### config.mk
export PLATFORM = asap7
export DESIGN_NAME = mem_port_arbiter
export DESIGN_NICKNAME = d
export VERILOG_FILES = /design/src/rtl/mem_port_arbiter.sv
export SDC_FILE = /design/constraint.sdc
export NUM_CORES = 1
export LEC_CHECK = 0
export BUFFER_PORTS_ARGS = -buffer_cell BUFx2_ASAP7_75t_R
export CAP_MARGIN = 30
export CORE_ASPECT_RATIO = 1.2
export CORE_MARGIN = 1
export CORE_UTILIZATION = 52
export CORNER = TC
export CTS_CLUSTER_DIAMETER = 5
export CTS_CLUSTER_SIZE = 24
export DETAILED_ROUTE_END_ITERATION = 10
export MAX_ROUTING_LAYER = M5
export PLACE_DENSITY = 0.94
export SLEW_MARGIN = 10
export SYNTH_ARGS = -nofsm -noshare
export SYNTH_HDL_FRONTEND = slang
export SYNTH_SLANG_ARGS = --single-unit
### constraint.sdc
# times in ps, capacitances in fF
create_clock -name clk -period 450 [get_ports clk]
set_input_delay 45 -clock clk [delete_from_list [all_inputs] [get_ports clk]]
set_output_delay 45 -clock clk [all_outputs]
set_load 10 [all_outputs]
### src/rtl/mem_port_arbiter.sv
// mem_port_arbiter: shares one single-ported memory between the fetch stage and
// the data stage. Data has priority, fetch is protected by a streak limit, and a
// stalled response is aborted after TIMEOUT cycles with a NOP word and err_o.
module mem_port_arbiter #(
  parameter int AWIDTH     = 32,
  parameter int DWIDTH     = 32,
  parameter int MAX_STREAK = 4,
  parameter int TIMEOUT    = 64
) (
  input  logic              clk,
  input  logic              rst,
  // fetch requester
  input  logic              if_req_i,
  input  logic [AWIDTH-1:0] if_addr_i,
  output logic              if_gnt_o,
  output logic              if_rvalid_o,
  output logic [DWIDTH-1:0] if_rdata_o,
  // data requester
  input  logic              d_req_i,
  input  logic              d_we_i,
  input  logic [AWIDTH-1:0] d_addr_i,
  input  logic [DWIDTH-1:0] d_wdata_i,
  output logic              d_gnt_o,
  output logic              d_rvalid_o,
  output logic [DWIDTH-1:0] d_rdata_o,
  // memory side
  output logic              mem_req_o,
  output logic              mem_we_o,
  output logic [AWIDTH-1:0] mem_addr_o,
  output logic [DWIDTH-1:0] mem_wdata_o,
  input  logic              mem_gnt_i,
  input  logic              mem_rvalid_i,
  input  logic [DWIDTH-1:0] mem_rdata_i,
  // status
  output logic              err_o,
  output logic              busy_o
);

  localparam int SW = $clog2(MAX_STREAK + 1);
  localparam int TW = $clog2(TIMEOUT);
  localparam logic [SW-1:0]     STREAK_MAX = SW'(MAX_STREAK);
  localparam logic [TW-1:0]     TCNT_LAST  = TW'(TIMEOUT - 1);
  localparam logic [DWIDTH-1:0] NOP_WORD   = DWIDTH'(32'h0000_0013);

  typedef enum logic [1:0] {
    ST_IDLE = 2'd0,
    ST_REQ  = 2'd1,
    ST_RESP = 2'd2
  } state_t;

  state_t            r_state;
  logic              r_owner_d;   // 1 = data stage owns the transaction
  logic              r_we;
  logic [AWIDTH-1:0] r_addr;
  logic [DWIDTH-1:0] r_wdata;
  logic [SW-1:0]     r_streak;
  logic [TW-1:0]     r_tcnt;

  logic              w_gnt_d;
  logic              w_gnt_f;
  logic              w_resp;
  logic              w_mem_done;
  logic              w_tmo;
  logic              w_fin;
  logic [DWIDTH-1:0] w_rdata;

  // IDLE arbitration: data first unless its streak limit is hit while fetch waits.
  always_comb begin
    w_gnt_d = 1'b0;
    w_gnt_f = 1'b0;
    if (rst && (r_state == ST_IDLE)) begin
      if (d_req_i && (r_streak < STREAK_MAX)) begin
        w_gnt_d = 1'b1;
      end else if (if_req_i) begin
        w_gnt_f = 1'b1;
      end else if (d_req_i) begin
        w_gnt_d = 1'b1;
      end else begin
        w_gnt_d = 1'b0;
        w_gnt_f = 1'b0;
      end
    end else begin
      w_gnt_d = 1'b0;
      w_gnt_f = 1'b0;
    end
  end

  // Response completion: a real memory response beats a simultaneous timeout.
  assign w_resp     = rst && (r_state == ST_RESP);
  assign w_mem_done = w_resp && mem_rvalid_i;
  assign w_tmo      = w_resp && !mem_rvalid_i && (r_tcnt == TCNT_LAST);
  assign w_fin      = w_mem_done || w_tmo;

  // Response word: load data, zero for store acks, NOP on abort.
  always_comb begin
    w_rdata = {DWIDTH{1'b0}};
    if (w_mem_done) begin
      if (r_we) begin
        w_rdata = {DWIDTH{1'b0}};
      end else begin
        w_rdata = mem_rdata_i;
      end
    end else if (w_tmo) begin
      w_rdata = NOP_WORD;
    end else begin
      w_rdata = {DWIDTH{1'b0}};
    end
  end

  assign if_gnt_o    = w_gnt_f;
  assign d_gnt_o     = w_gnt_d;
  assign if_rvalid_o = w_fin && !r_owner_d;
  assign d_rvalid_o  = w_fin && r_owner_d;
  assign if_rdata_o  = (w_fin && !r_owner_d) ? w_rdata : {DWIDTH{1'b0}};
  assign d_rdata_o   = (w_fin && r_owner_d) ? w_rdata : {DWIDTH{1'b0}};
  assign err_o       = w_tmo;

  assign mem_req_o   = (r_state == ST_REQ);
  assign mem_we_o    = r_we;
  assign mem_addr_o  = r_addr;
  assign mem_wdata_o = r_wdata;
  assign busy_o      = (r_state != ST_IDLE);

  // Transaction FSM: latch the winner, hold the memory request, track timeout and streak.
  always_ff @(posedge clk or negedge rst) begin
    if (!rst) begin
      r_state   <= ST_IDLE;
      r_owner_d <= 1'b0;
      r_we      <= 1'b0;
      r_addr    <= {AWIDTH{1'b0}};
      r_wdata   <= {DWIDTH{1'b0}};
      r_streak  <= {SW{1'b0}};
      r_tcnt    <= {TW{1'b0}};
    end else begin
      case (r_state)
        ST_IDLE: begin
          if (w_gnt_d) begin
            r_owner_d <= 1'b1;
            r_we      <= d_we_i;
            r_addr    <= d_addr_i;
            r_wdata   <= d_wdata_i;
            r_state   <= ST_REQ;
            if (if_req_i) begin
              if (r_streak < STREAK_MAX) begin
                r_streak <= r_streak + {{(SW-1){1'b0}}, 1'b1};
              end
            end else begin
              r_streak <= {SW{1'b0}};
            end
          end else if (w_gnt_f) begin
            r_owner_d <= 1'b0;
            r_we      <= 1'b0;
            r_addr    <= if_addr_i;
            r_wdata   <= {DWIDTH{1'b0}};
            r_streak  <= {SW{1'b0}};
            r_state   <= ST_REQ;
          end
        end
        ST_REQ: begin
          if (mem_gnt_i) begin
            r_tcnt  <= {TW{1'b0}};
            r_state <= ST_RESP;
          end
        end
        ST_RESP: begin
          if (w_fin) begin
            r_state <= ST_IDLE;
          end else begin
            r_tcnt <= r_tcnt + {{(TW-1){1'b0}}, 1'b1};
          end
        end
        default: begin
          r_state <= ST_IDLE;
        end
      endcase
    end
  end

endmodule

* Word level (Yosys, flattened, before mapping)
Index checks and enable logic that the tools add are counted.
** Operators by class
- Add/sub/neg operators :: 2
- Magnitude comparators :: 1
- Equality and inequality tests :: 8
- Mux-type cells :: 31
- Reductions and logical operators :: 19
** Operators with widths (number)
- 32-bit two-way mux :: 8
- 3-bit two-way mux :: 4
- 6-bit two-way mux :: 2
- 6-bit case mux with 2 select lines :: 1
- 1-bit two-way mux :: 10
- 3-bit AND reduction :: 3
- 1-bit logical AND :: 8
- 2-bit two-way mux :: 4
- 6-bit by 1-bit adder with 6-bit output, second input constant :: 1
- 6-bit == test, second input constant :: 1
- 2-bit case mux with 3 select lines :: 1
- 2-bit nonzero test :: 3
- 5-bit two-way mux :: 1
- 2-bit != test, second input constant :: 2
- 3-bit by 1-bit adder with 3-bit output, second input constant :: 1
- 3-bit < comparator, second input constant :: 1
- 3-bit by 2-bit != test with 1-bit output, second input constant :: 1
- 3-bit != test, second input constant :: 1
- 2-bit by 1-bit == test with 1-bit output, second input constant :: 1
- 2-bit == test, second input constant :: 1
- 1-bit zero test :: 2
- 2-bit zero test :: 1
- 2-bit by 1-bit != test with 1-bit output, second input constant :: 1
- 2-bit AND reduction :: 1
- 1-bit logical OR :: 1
** Word-level totals
- Bits in registers :: 77
- Input port bits :: 135
- Output and inout bits :: 136
- Logic and storage cells :: 68

* Depth between registers and ports, before layout
Gate-level depths: netlist (run 1).
- Word-level depth :: 7
- Gate-level depth with buffers :: 8

* Least setup slack after synthesis (run 1)
No wires, ideal clock.
- Path type :: register to output
- Start point :: reg r_tcnt[0]
- End point :: out d_rdata_o[22]
- Data arrival time :: 317.3 ps
- Data required time :: 405.0 ps
- Path slack :: 87.7 ps
- Cell stages (with the launch flop) :: 7
- Path buffers :: 2
- Cell sequence :: DFFASRHQNx1 BUFx6f OR5x2 OAI21x1 AND4x2 BUFx4f AND3x1
** Between the ends
- Cells in the longest elaborated chain, start to end :: 5
** RTL lines
- from (decl) :: RTL line 57 : logic [TW-1:0] r_tcnt;
- from (signal assigned) :: RTL line 133 : r_tcnt <= {TW{1'b0}};
- from (signal assigned) :: RTL line 161 : r_tcnt <= {TW{1'b0}};
- from (signal assigned) :: RTL line 169 : r_tcnt <= r_tcnt + {{(TW-1){1'b0}}, 1'b1};
- 6-bit == test :: RTL line 91 : assign w_tmo = w_resp && !mem_rvalid_i && (r_tcnt == TCNT_LAST);
- 1-bit logical AND :: RTL line 91
- 1-bit logical OR :: RTL line 92 : assign w_fin = w_mem_done || w_tmo;
- 1-bit logical AND
- via d_rvalid_o :: RTL line 24 : output logic d_rvalid_o,
- 32-bit two-way mux :: RTL line 115 : assign d_rdata_o = (w_fin && r_owner_d) ? w_rdata : {DWIDTH{1'b0}};
- to (decl) :: RTL line 25 : output logic [DWIDTH-1:0] d_rdata_o,
The timed path passes the listed nets, and every way through them passes these cells.

* Final worst setup path (run 1)
- Start point :: reg r_tcnt[1]
- End point :: out if_rdata_o[19]
** Between the ends
- Cells in the longest elaborated chain, start to end :: 5
** RTL lines
- 6-bit == test :: RTL line 91
- 1-bit logical AND :: RTL line 91
- 1-bit logical OR :: RTL line 92
- 1-bit logical AND :: RTL line 114 : assign if_rdata_o = (w_fin && !r_owner_d) ? w_rdata : {DWIDTH{1'b0}};
- 32-bit two-way mux :: RTL line 114
- to (decl) :: RTL line 17 : output logic [DWIDTH-1:0] if_rdata_o,
Every way passes these cells.

==> flow_metrics.tcl, run 1 <==
set metrics [dict create \
    status "finished, violations left" \
    violations "setup timing" \
    syn-cell-area_um2 67.45 \
    final_cell_mix "BUFx2, INVx1, DFFASRHQNx1, TIEHIx1, AND3x1" \
    antenna_left 0 \
    leakage_nw 74.24 \
    cts_buffer_depth 2 \
    grt_first_pass_wirelength_um 3113 \
    max_stage_delay_ps 87 \
    cellPowerDensity_mw_per_mm2 12800 \
    grt_usage 0.1744 \
    clkTransAtPathRegs_ps 25 \
    dp_hpwl_um 1473 \
    area_growth_pct 46.35 \
    detail_route.first_pass.iterations 4 \
    ys_ff_latch 77 \
    wl_per_cell_um 2.087 \
    nFillCells 532 \
    cp_top_family "simple AND/OR/NAND/NOR gates" \
    rsz0062_at_grt "yes" \
    slowest_stage "DFFASRHQNx1" \
    pre_cts_slack_ps 61.01 \
    path_cells "OR5x2 -> OAI21x1 -> AND4x2 -> AND3x2 -> BUFx2" \
    maxSlewViolCount 0 \
    grt_max_degree 67 \
    start_kind "flop" \
    utilization 0.7836 \
    required_ps 405 \
    synth_cell_types 31 \
    critPathKind "flop to output port" \
    cts_root_buffer "BUFx4" \
    placement.io_buffers 270 \
    placed_cell_area_um2 90.53 \
    die_area_um2 179.4 \
    start_util 0.5354 \
    synthFlopType "DFFASRHQNx1" \
    fin_crit_sh 1.004 \
    synth.avg_cell_area_um2 0.1376 \
    final_nets 1017 \
    tightest_slew_ps 216.2 \
    arrival_ps 407 \
    globalRouteOverflowTotal 0 \
    setup_viol 1 \
    die_h_um 14.48 \
    synthCells 490 \
    stdcell_count 977 \
    core-area_um2 126.0 \
    grt_pass1_vias 6277 \
    p_total_mw 1.264 \
    async_reset_ff_frac 1.000 \
    cts.sinks 77 \
    cap_violations 0 \
    slew_headroom 0.3243 \
    rows 45 \
    cts_setup_buffers 0 \
    synth_warnings 1 \
    setup_ws_ps -1.815 \
    via_per_inst 6.635 \
    ir_drop_mv 4.546 \
    htree_num_levels 3 \
    final_common_cell "BUFx2" \
    gp_congestion 0.6237 \
    numCtsBuffers 9 \
    tns_ps -1.815 \
    finalClockSkew_ps 3.793 \
    cts_tree "built" \
    drc 0 \
    die_x_um 12.40 \
    n_antenna_cell 0 \
    end_kind "output port" \
    hold_violations 0 \
    critPathMaxFanout 17 \
    ioPinCount 271 \
    critical_path_buf_inv_count 1 \
    routed_wl_um 2039 \
    hold_slack_ps 3.733 \
    stdcell_area_um2 98.71 \
    max_freq_mhz 2213 \
    ys_seq_area_frac 0.4328 \
    drive_gt1_frac 0.4521 \
    finalCriticalPeriod_ps 451.8 \
    vias 6482 \
    drt-initial-drc-count 177 \
    hold_path.class "input port to flop" \
    placed_cells 893 \
    insertion_delay_ps 64 \
]
==> what timing repair did <==
item                                   4_1_cts  5_1_grt
resized for setup                           77        2
pin swaps                                    1        2
setup endpoints to repair                   61       62
cloned                                       0        2
endpoints found under the hold margin       73        3
hold buffers                                63        3
==> logic make-up after synthesis <==
family | after synthesis | synth area share
AO/OA/AOI/OAI | 123 | 0.2514
buffers and inverters | 157 | 0.1280
flip-flops | 77 | 0.4328
other | 1 | 0.0006485
AND/OR/NAND/NOR | 132 | 0.1872
==> per-layer routing <==
layer | vias up | global-route usage | routed length, um
M7 | - | - | 0
M6 | 0 | - | 0
M5 | 0 | 0.05986 | 128
M4 | 130 | 0.05329 | 303
M3 | 624 | 0.2751 | 1009
M2 | 3338 | 0.2681 | 597
M1 | 2390 | - | -
==> path summary, 6_finish.rpt <==
path / start / to / slack (ps) / depth (start not counted)
max: r_tcnt[1] / if_rdata_o[19] / -2 / 5
min: mem_gnt_i / r_state[0] / 4 / 3
max reg2reg: r_state[0] / mem_addr_o[18] / 99 / 6
min reg2reg: mem_wdata_o[9] / mem_wdata_o[9] / 68 / 2
max in group asynchronous: rst / mem_wdata_o[30] / 303 / 4
min in group asynchronous: rst / r_state[1] / 14 / 3
==> area by class of cell <==
class                           instances  area, um^2  share of cell area
Timing Repair Buffer                  347       27.00              0.2736
Clock inverter                          6      0.7727            0.007829
Multi-Input combinational cell        257       29.82              0.3021
Inverter                              113       4.943             0.05007
Tap cell                               90       2.624             0.02659
Clock buffer                           10      0.9914             0.01004
Sequential cell                        77       29.19              0.2957
Tie cell                               77       3.368             0.03412
==> registers in the layout, summed over array words and instances (netlist names) <==
| register | count |
|---|---|
| mem_addr_o | 32 |
| r_tcnt | 6 |
| r_streak | 3 |
| mem_we_o | 1 |
| mem_wdata_o | 32 |
| r_state | 2 |
| r_owner_d | 1 |
==> power by group <==
part	switching (mW)	leakage [nW]	internal [mW]	total, mW
Clock	0.0779	1.82	0.0456	0.124
Combinational	0.566	59.3	0.205	0.771
Sequential	0.0404	13.1	0.329	0.370
Total	0.684	74.2	0.580	1.26
==> worst reg2reg max path, stage by stage, from the launching register on <==
cell	delay, ps
DFFASRHQNx1	95
AND3x1	36
BUFx6f	32
NAND3x1	38
BUFx3	59
AOI211x1	52
AOI21x1	21
==> Yosys cell counts, types with 5 or more instances <==
library cell / instances / area, um^2
AND2x2: 12 / 1.050
AND3x1: 55 / 4.811
AND3x2: 9 / 0.9185
AND4x1: 34 / 3.470
AO21x1: 5 / 0.4374
AO22x1: 37 / 4.855
AOI211x1: 33 / 5.774
AOI21x1: 33 / 3.849
BUFx2: 31 / 2.260
BUFx3: 7 / 0.6124
DFFASRHQNx1: 77 / 29.19
INVx1: 113 / 4.943
NAND2x1: 5 / 0.4374
(Power assumes the default switching activity.)
==> inputs of run 2 (changes only) <==
SETUP_SLACK_MARGIN = 15.0   (was default)
==> run 2 against run 1 <==
Compared with the run above: the flow now finishes without violations; die area did not move; clock skew barely moved; highest routed layer unchanged; critical endpoint is now d_rdata_o[19]; hold slack improved by 0.25 ps; critical path type unchanged; wire length rose by 1.9%; sequential share of layout area barely moved; largest power group unchanged.
==> flow_metrics.tcl, run 2 (synthesis gave the netlist of run 1 again) <==
set metrics [dict create \
    numCtsBuffers 9 \
    n_antenna_cell 0 \
    clkTransAtPathRegs_ps 25 \
    r2r_start "r_state[0]" \
    grt_usage 0.1752 \
    slowest_stage "OR5x2" \
    cap_violations 0 \
    finalClockSkew_ps 3.798 \
    antenna_left 0 \
    area_growth_pct 46.24 \
    critical_path_buf_inv_count 1 \
    cts_tree "built" \
    rr_endpoint "mem_addr_o[18]" \
    detail_route.first_pass.iterations 4 \
    setup_viol 0 \
    cts_buffer_depth 2 \
    start_kind "flop" \
    path_cells "OR5x2 -> OAI21x1 -> AND4x2 -> AND3x1 -> BUFx2" \
    gp_congestion 0.6237 \
    drt-initial-drc-count 194 \
    worst-r2r-cell-count 5 \
    placed_cells 893 \
    wl_m4_um 314 \
    via_per_inst 6.694 \
    required_ps 405 \
    placement.io_buffers 270 \
    critPathKind "flop to output port" \
    die_x_um 12.40 \
    hold_end "r_state[0]" \
    grt_first_pass_wirelength_um 3122 \
    m3_length_um 1034 \
    core-area_um2 126.0 \
    regToRegSetupSlack_ps 97 \
    end_kind "output port" \
    cp.depth 5 \
    tns_ps 0 \
    p_total_mw 1.275 \
    routed_wl_um 2077 \
    grt_pass1_vias 6315 \
    status "complete, no violations" \
    rows 45 \
    min_delay_path_depth 3 \
    die_area_um2 179.4 \
    final_cell_mix "BUFx2, INVx1, DFFASRHQNx1, TIEHIx1, AND3x1" \
    die_h_um 14.48 \
    start_util 0.5354 \
    arrival_ps 392 \
    cellPowerDensity_mw_per_mm2 12930 \
    tightest_slew_ps 215.0 \
    globalRouteOverflowTotal 0 \
    rsz0062_at_grt "yes" \
    drive_gt1_frac 0.4566 \
    hold_path.class "input port to flop" \
    wl_m2_um 594 \
    slew_headroom 0.3280 \
    cts_root_buffer "BUFx4" \
    finalCriticalPeriod_ps 436.6 \
    insertion_delay_ps 64 \
    ir_drop_mv 4.533 \
    grt_max_degree 67 \
    fin_crit_sh 0.9703 \
    max_freq_mhz 2290 \
    dp_hpwl_um 1473 \
    hold_violations 0 \
    maxSlewViolCount 0 \
    hp-start "mem_gnt_i" \
    critPathMaxFanout 15 \
    cts.sinks 77 \
    stdcell_count 988 \
    vias 6614 \
    leakage_nw 72.22 \
    ioPinCount 271 \
    nFillCells 541 \
    cp_top_family "simple AND/OR/NAND/NOR gates" \
    max_stage_delay_ps 71 \
    final_nets 1028 \
    wl_per_cell_um 2.102 \
    final_common_cell "BUFx2" \
    htree_num_levels 3 \
    drc 0 \
]
## run 2: worst min-delay path, cell delays in order
cell,delay (ps)
BUFx2,17
OR3x1,16
NAND2x1,7
## run 2: layout make-up
cell class	instances	area (um^2)	share of cell area
Tap cell	90	2.624	0.02661
Sequential cell	77	29.19	0.2959
Multi-Input combinational cell	259	30.02	0.3044
Timing Repair Buffer	356	26.73	0.2710
Clock inverter	6	0.7727	0.007834
Tie cell	77	3.368	0.03415
Clock buffer	10	0.9914	0.01005
Inverter	113	4.943	0.05011
## run 2: routing by layer
layer	vias up	GRT usage	part of all wire
M5	0	0.06372	0.065
M3	660	0.2770	0.50
M6	0	-	0
M1	2418	-	-
M4	130	0.05306	0.15
M2	3406	0.2660	0.29
M7	-	-	0
## run 2: report_power, final
group / switching [mW] / total (mW) / internal (mW)
sequential: 0.0378 / 0.367 / 0.329
combinational: 0.573 / 0.784 / 0.211
clock: 0.0779 / 0.123 / 0.0456
## run 2: how the worst max path moves through the flow
stage / start / end / slack (ps)
floorplan: r_tcnt[0] / d_rdata_o[22] / 88
global placement: r_tcnt[1] / if_rdata_o[19] / 68
detailed placement: r_tcnt[1] / if_rdata_o[19] / 61
CTS: r_tcnt[4] / d_rdata_o[6] / 14
global route: r_tcnt[4] / d_rdata_o[19] / 5
finish: r_tcnt[4] / d_rdata_o[19] / 13
## run 2: through the flow
stage | hold slack, ps | worst slack, ps | area (um^2) | utilization
final | 3.986 | 13.38 | 98.63 | 0.7830
after global routing | 1.094 | 5.143 | 98.63 | 0.7830
after CTS | 0.2066 | 13.70 | 97.44 | 0.7735
after detailed placement | 67.54 | 61.01 | 90.53 | 0.7186
after global placement | 67.27 | 68.43 | 90.53 | 0.7186
after floorplan | 23.84 | 87.70 | 70.77 | -
## run 2: repair_timing
item,in CTS,in global routing
gates cloned,2,2
pin swaps,3,5
endpoints found under the hold margin,73,3
setup buffers,3,6
endpoints found under the setup margin,63,61
hold buffers,63,3
gates resized for setup,2,17
==> inputs of run 3 (changes only) <==
CORE_MARGIN = 1.5   (was 1)
==> run 3 against run 2 <==
Compared with the run above: combinational power is 1% higher; utilization rose by 0.38 points; critical path depth up 1; via count up 2.4%; hold slack improved by 2.6 ps; non-clock buffer count increased by 5; power grew 0.91%; largest power group unchanged; first-iteration DRC count fell by 14%.
==> flow_metrics.tcl, run 3 (synthesis gave the netlist of run 1 again) <==
set metrics [dict create \
    grt-busiest-layer "M2" \
    cellPowerDensity_mw_per_mm2 12980 \
    die_x_um 13.40 \
    finalCriticalPeriod_ps 430.0 \
    pre_cts_slack_ps 60.24 \
    cts_root_buffer "BUFx4" \
    drive_gt1_frac 0.4607 \
    register_area_um2 29.19 \
    end_kind "output port" \
    insertion_delay_ps 63 \
    cts.sinks 77 \
    numCtsBuffers 9 \
    final_cell_mix "BUFx2, INVx1, DFFASRHQNx1, TIEHIx1, AND3x1" \
    setup_ws_ps 20.01 \
    required_ps 405 \
    grt_first_pass_wirelength_um 3279 \
    critPathMaxFanout 11 \
    n_antenna_cell 0 \
    ir_drop_mv 6.119 \
    use_m3 0.2464 \
    cts_tree "built" \
    grt_max_degree 78 \
    seq_power_share 0.283 \
    dp_hpwl_um 1616 \
    max_freq_mhz 2326 \
    swShare 0.5361 \
    r2r_start "r_state[1]" \
    slew_headroom 0.3411 \
    maxSlewViolCount 0 \
    internal-power_mw 0.5969 \
    grt_pass1_vias 6342 \
    gp_congestion 0.6130 \
    status "complete, no violations" \
    antenna_left 0 \
    finalClockSkew_ps 4.264 \
    detail_route.first_pass.iterations 4 \
    wl_per_cell_um 2.272 \
    switchingPower_mw 0.6897 \
    hold_violations 0 \
    routed_wl_um 2256 \
    crit_start "r_tcnt[3]" \
    cts_buffer_depth 2 \
    nFillCells 522 \
    ioPinCount 271 \
    rows 45 \
    final_nets 1033 \
    p_comb_frac 0.615 \
    hold_path.class "input port to flop" \
    fin_crit_sh 0.9555 \
    arrival_ps 385 \
    htree_num_levels 3 \
    drc 0 \
    utilization 0.7868 \
    via_per_inst 6.820 \
    hp-start "mem_gnt_i" \
    vias 6772 \
    die_h_um 15.48 \
    die_area_um2 207.3 \
    multi_input_area_um2 30.03 \
    drt-initial-drc-count 167 \
    final_common_cell "BUFx2" \
    use_m2 0.2498 \
    area_growth_pct 46.95 \
    stdcell_area_um2 99.11 \
    start_util 0.5354 \
    leakage_nw 73.74 \
    start_kind "flop" \
    tightest_slew_ps 210.8 \
    globalRouteOverflowTotal 0 \
    rsz0062_at_grt "no" \
    placed_cell_area_um2 90.53 \
    setup_viol 0 \
    p_clk_frac 0.101 \
    clkTransAtPathRegs_ps 25 \
    placement.io_buffers 270 \
    cap_violations 0 \
    tns_ps 0 \
    grt_usage 0.1593 \
    use_m4 0.05262 \
    critPathKind "flop to output port" \
    core-area_um2 126.0 \
]
==> run 3: changes by cell type in the layout (fill, tap and decap cells not counted), sizes merged <==
cell	change
BUF	+7
CKINVDC	-1
INV	-1
==> run 3: layer usage <==
layer	wire, um	vias to the layer above	part of all wire
M1	-	2428	-
M2	706	3500	0.31
M3	1089	713	0.48
M4	321	131	0.14
M5	138	0	0.061
M6	0	0	0
M7	0	-	0
==> run 3: per-stage QoR <==
step                power [mW]  hold WS [ps]  std cells
global placement         1.120         50.09        893
detailed placement       1.132         50.59        893
CTS                      1.273        0.7545        982
global route             1.320         5.693        993
floorplan               0.9718         23.84        566
finish                   1.287         6.582        993
==> run 3: timing repair <==
action                     4_1_cts  5_1_grt
pin swaps                        4        3
resized for setup                2       25
cloned                           2        2
setup buffers                    5        8
setup endpoints to repair       63       61
hold endpoints to repair        66        1
hold buffers                    66        1
==> run 3: cell type report <==
class	instances	share of cell area
clock inverters	4	0.003825
well taps	90	0.02648
tie cells	77	0.03398
inverters	113	0.04987
flip-flops and latches	77	0.2945
repair buffers	361	0.2755
multi-input cells	259	0.3030
clock buffers	12	0.01280
==> run 3: path summary, 6_finish.rpt <==
path                                   end  slack [ps]  depth (start not counted)
min in group asynchronous        r_tcnt[3]          34                          3
min reg2reg                mem_wdata_o[21]          68                          2
max in group asynchronous        r_tcnt[2]         348                          3
min                             r_state[0]           7                          3
max                          d_rdata_o[18]          20                          6
max reg2reg                 mem_addr_o[10]          99                          5
==> run 3: critical path, stage by stage (launching register included) <==
cell and delay, ps:
DFFASRHQNx1 71, OR5x2 70, OAI21x1 38, AND4x2 49
BUFx6f 24, AND3x1 27, BUFx2 39
==> run 3: power groups by stage <==
stage | registers (mW) | clock network, mW | logic [mW]
floorplan | 0.364 | 0 | 0.608
global placement | 0.370 | 0 | 0.750
detailed placement | 0.372 | 0 | 0.759
CTS | 0.364 | 0.129 | 0.779
global route | 0.369 | 0.136 | 0.815
finish | 0.364 | 0.130 | 0.792
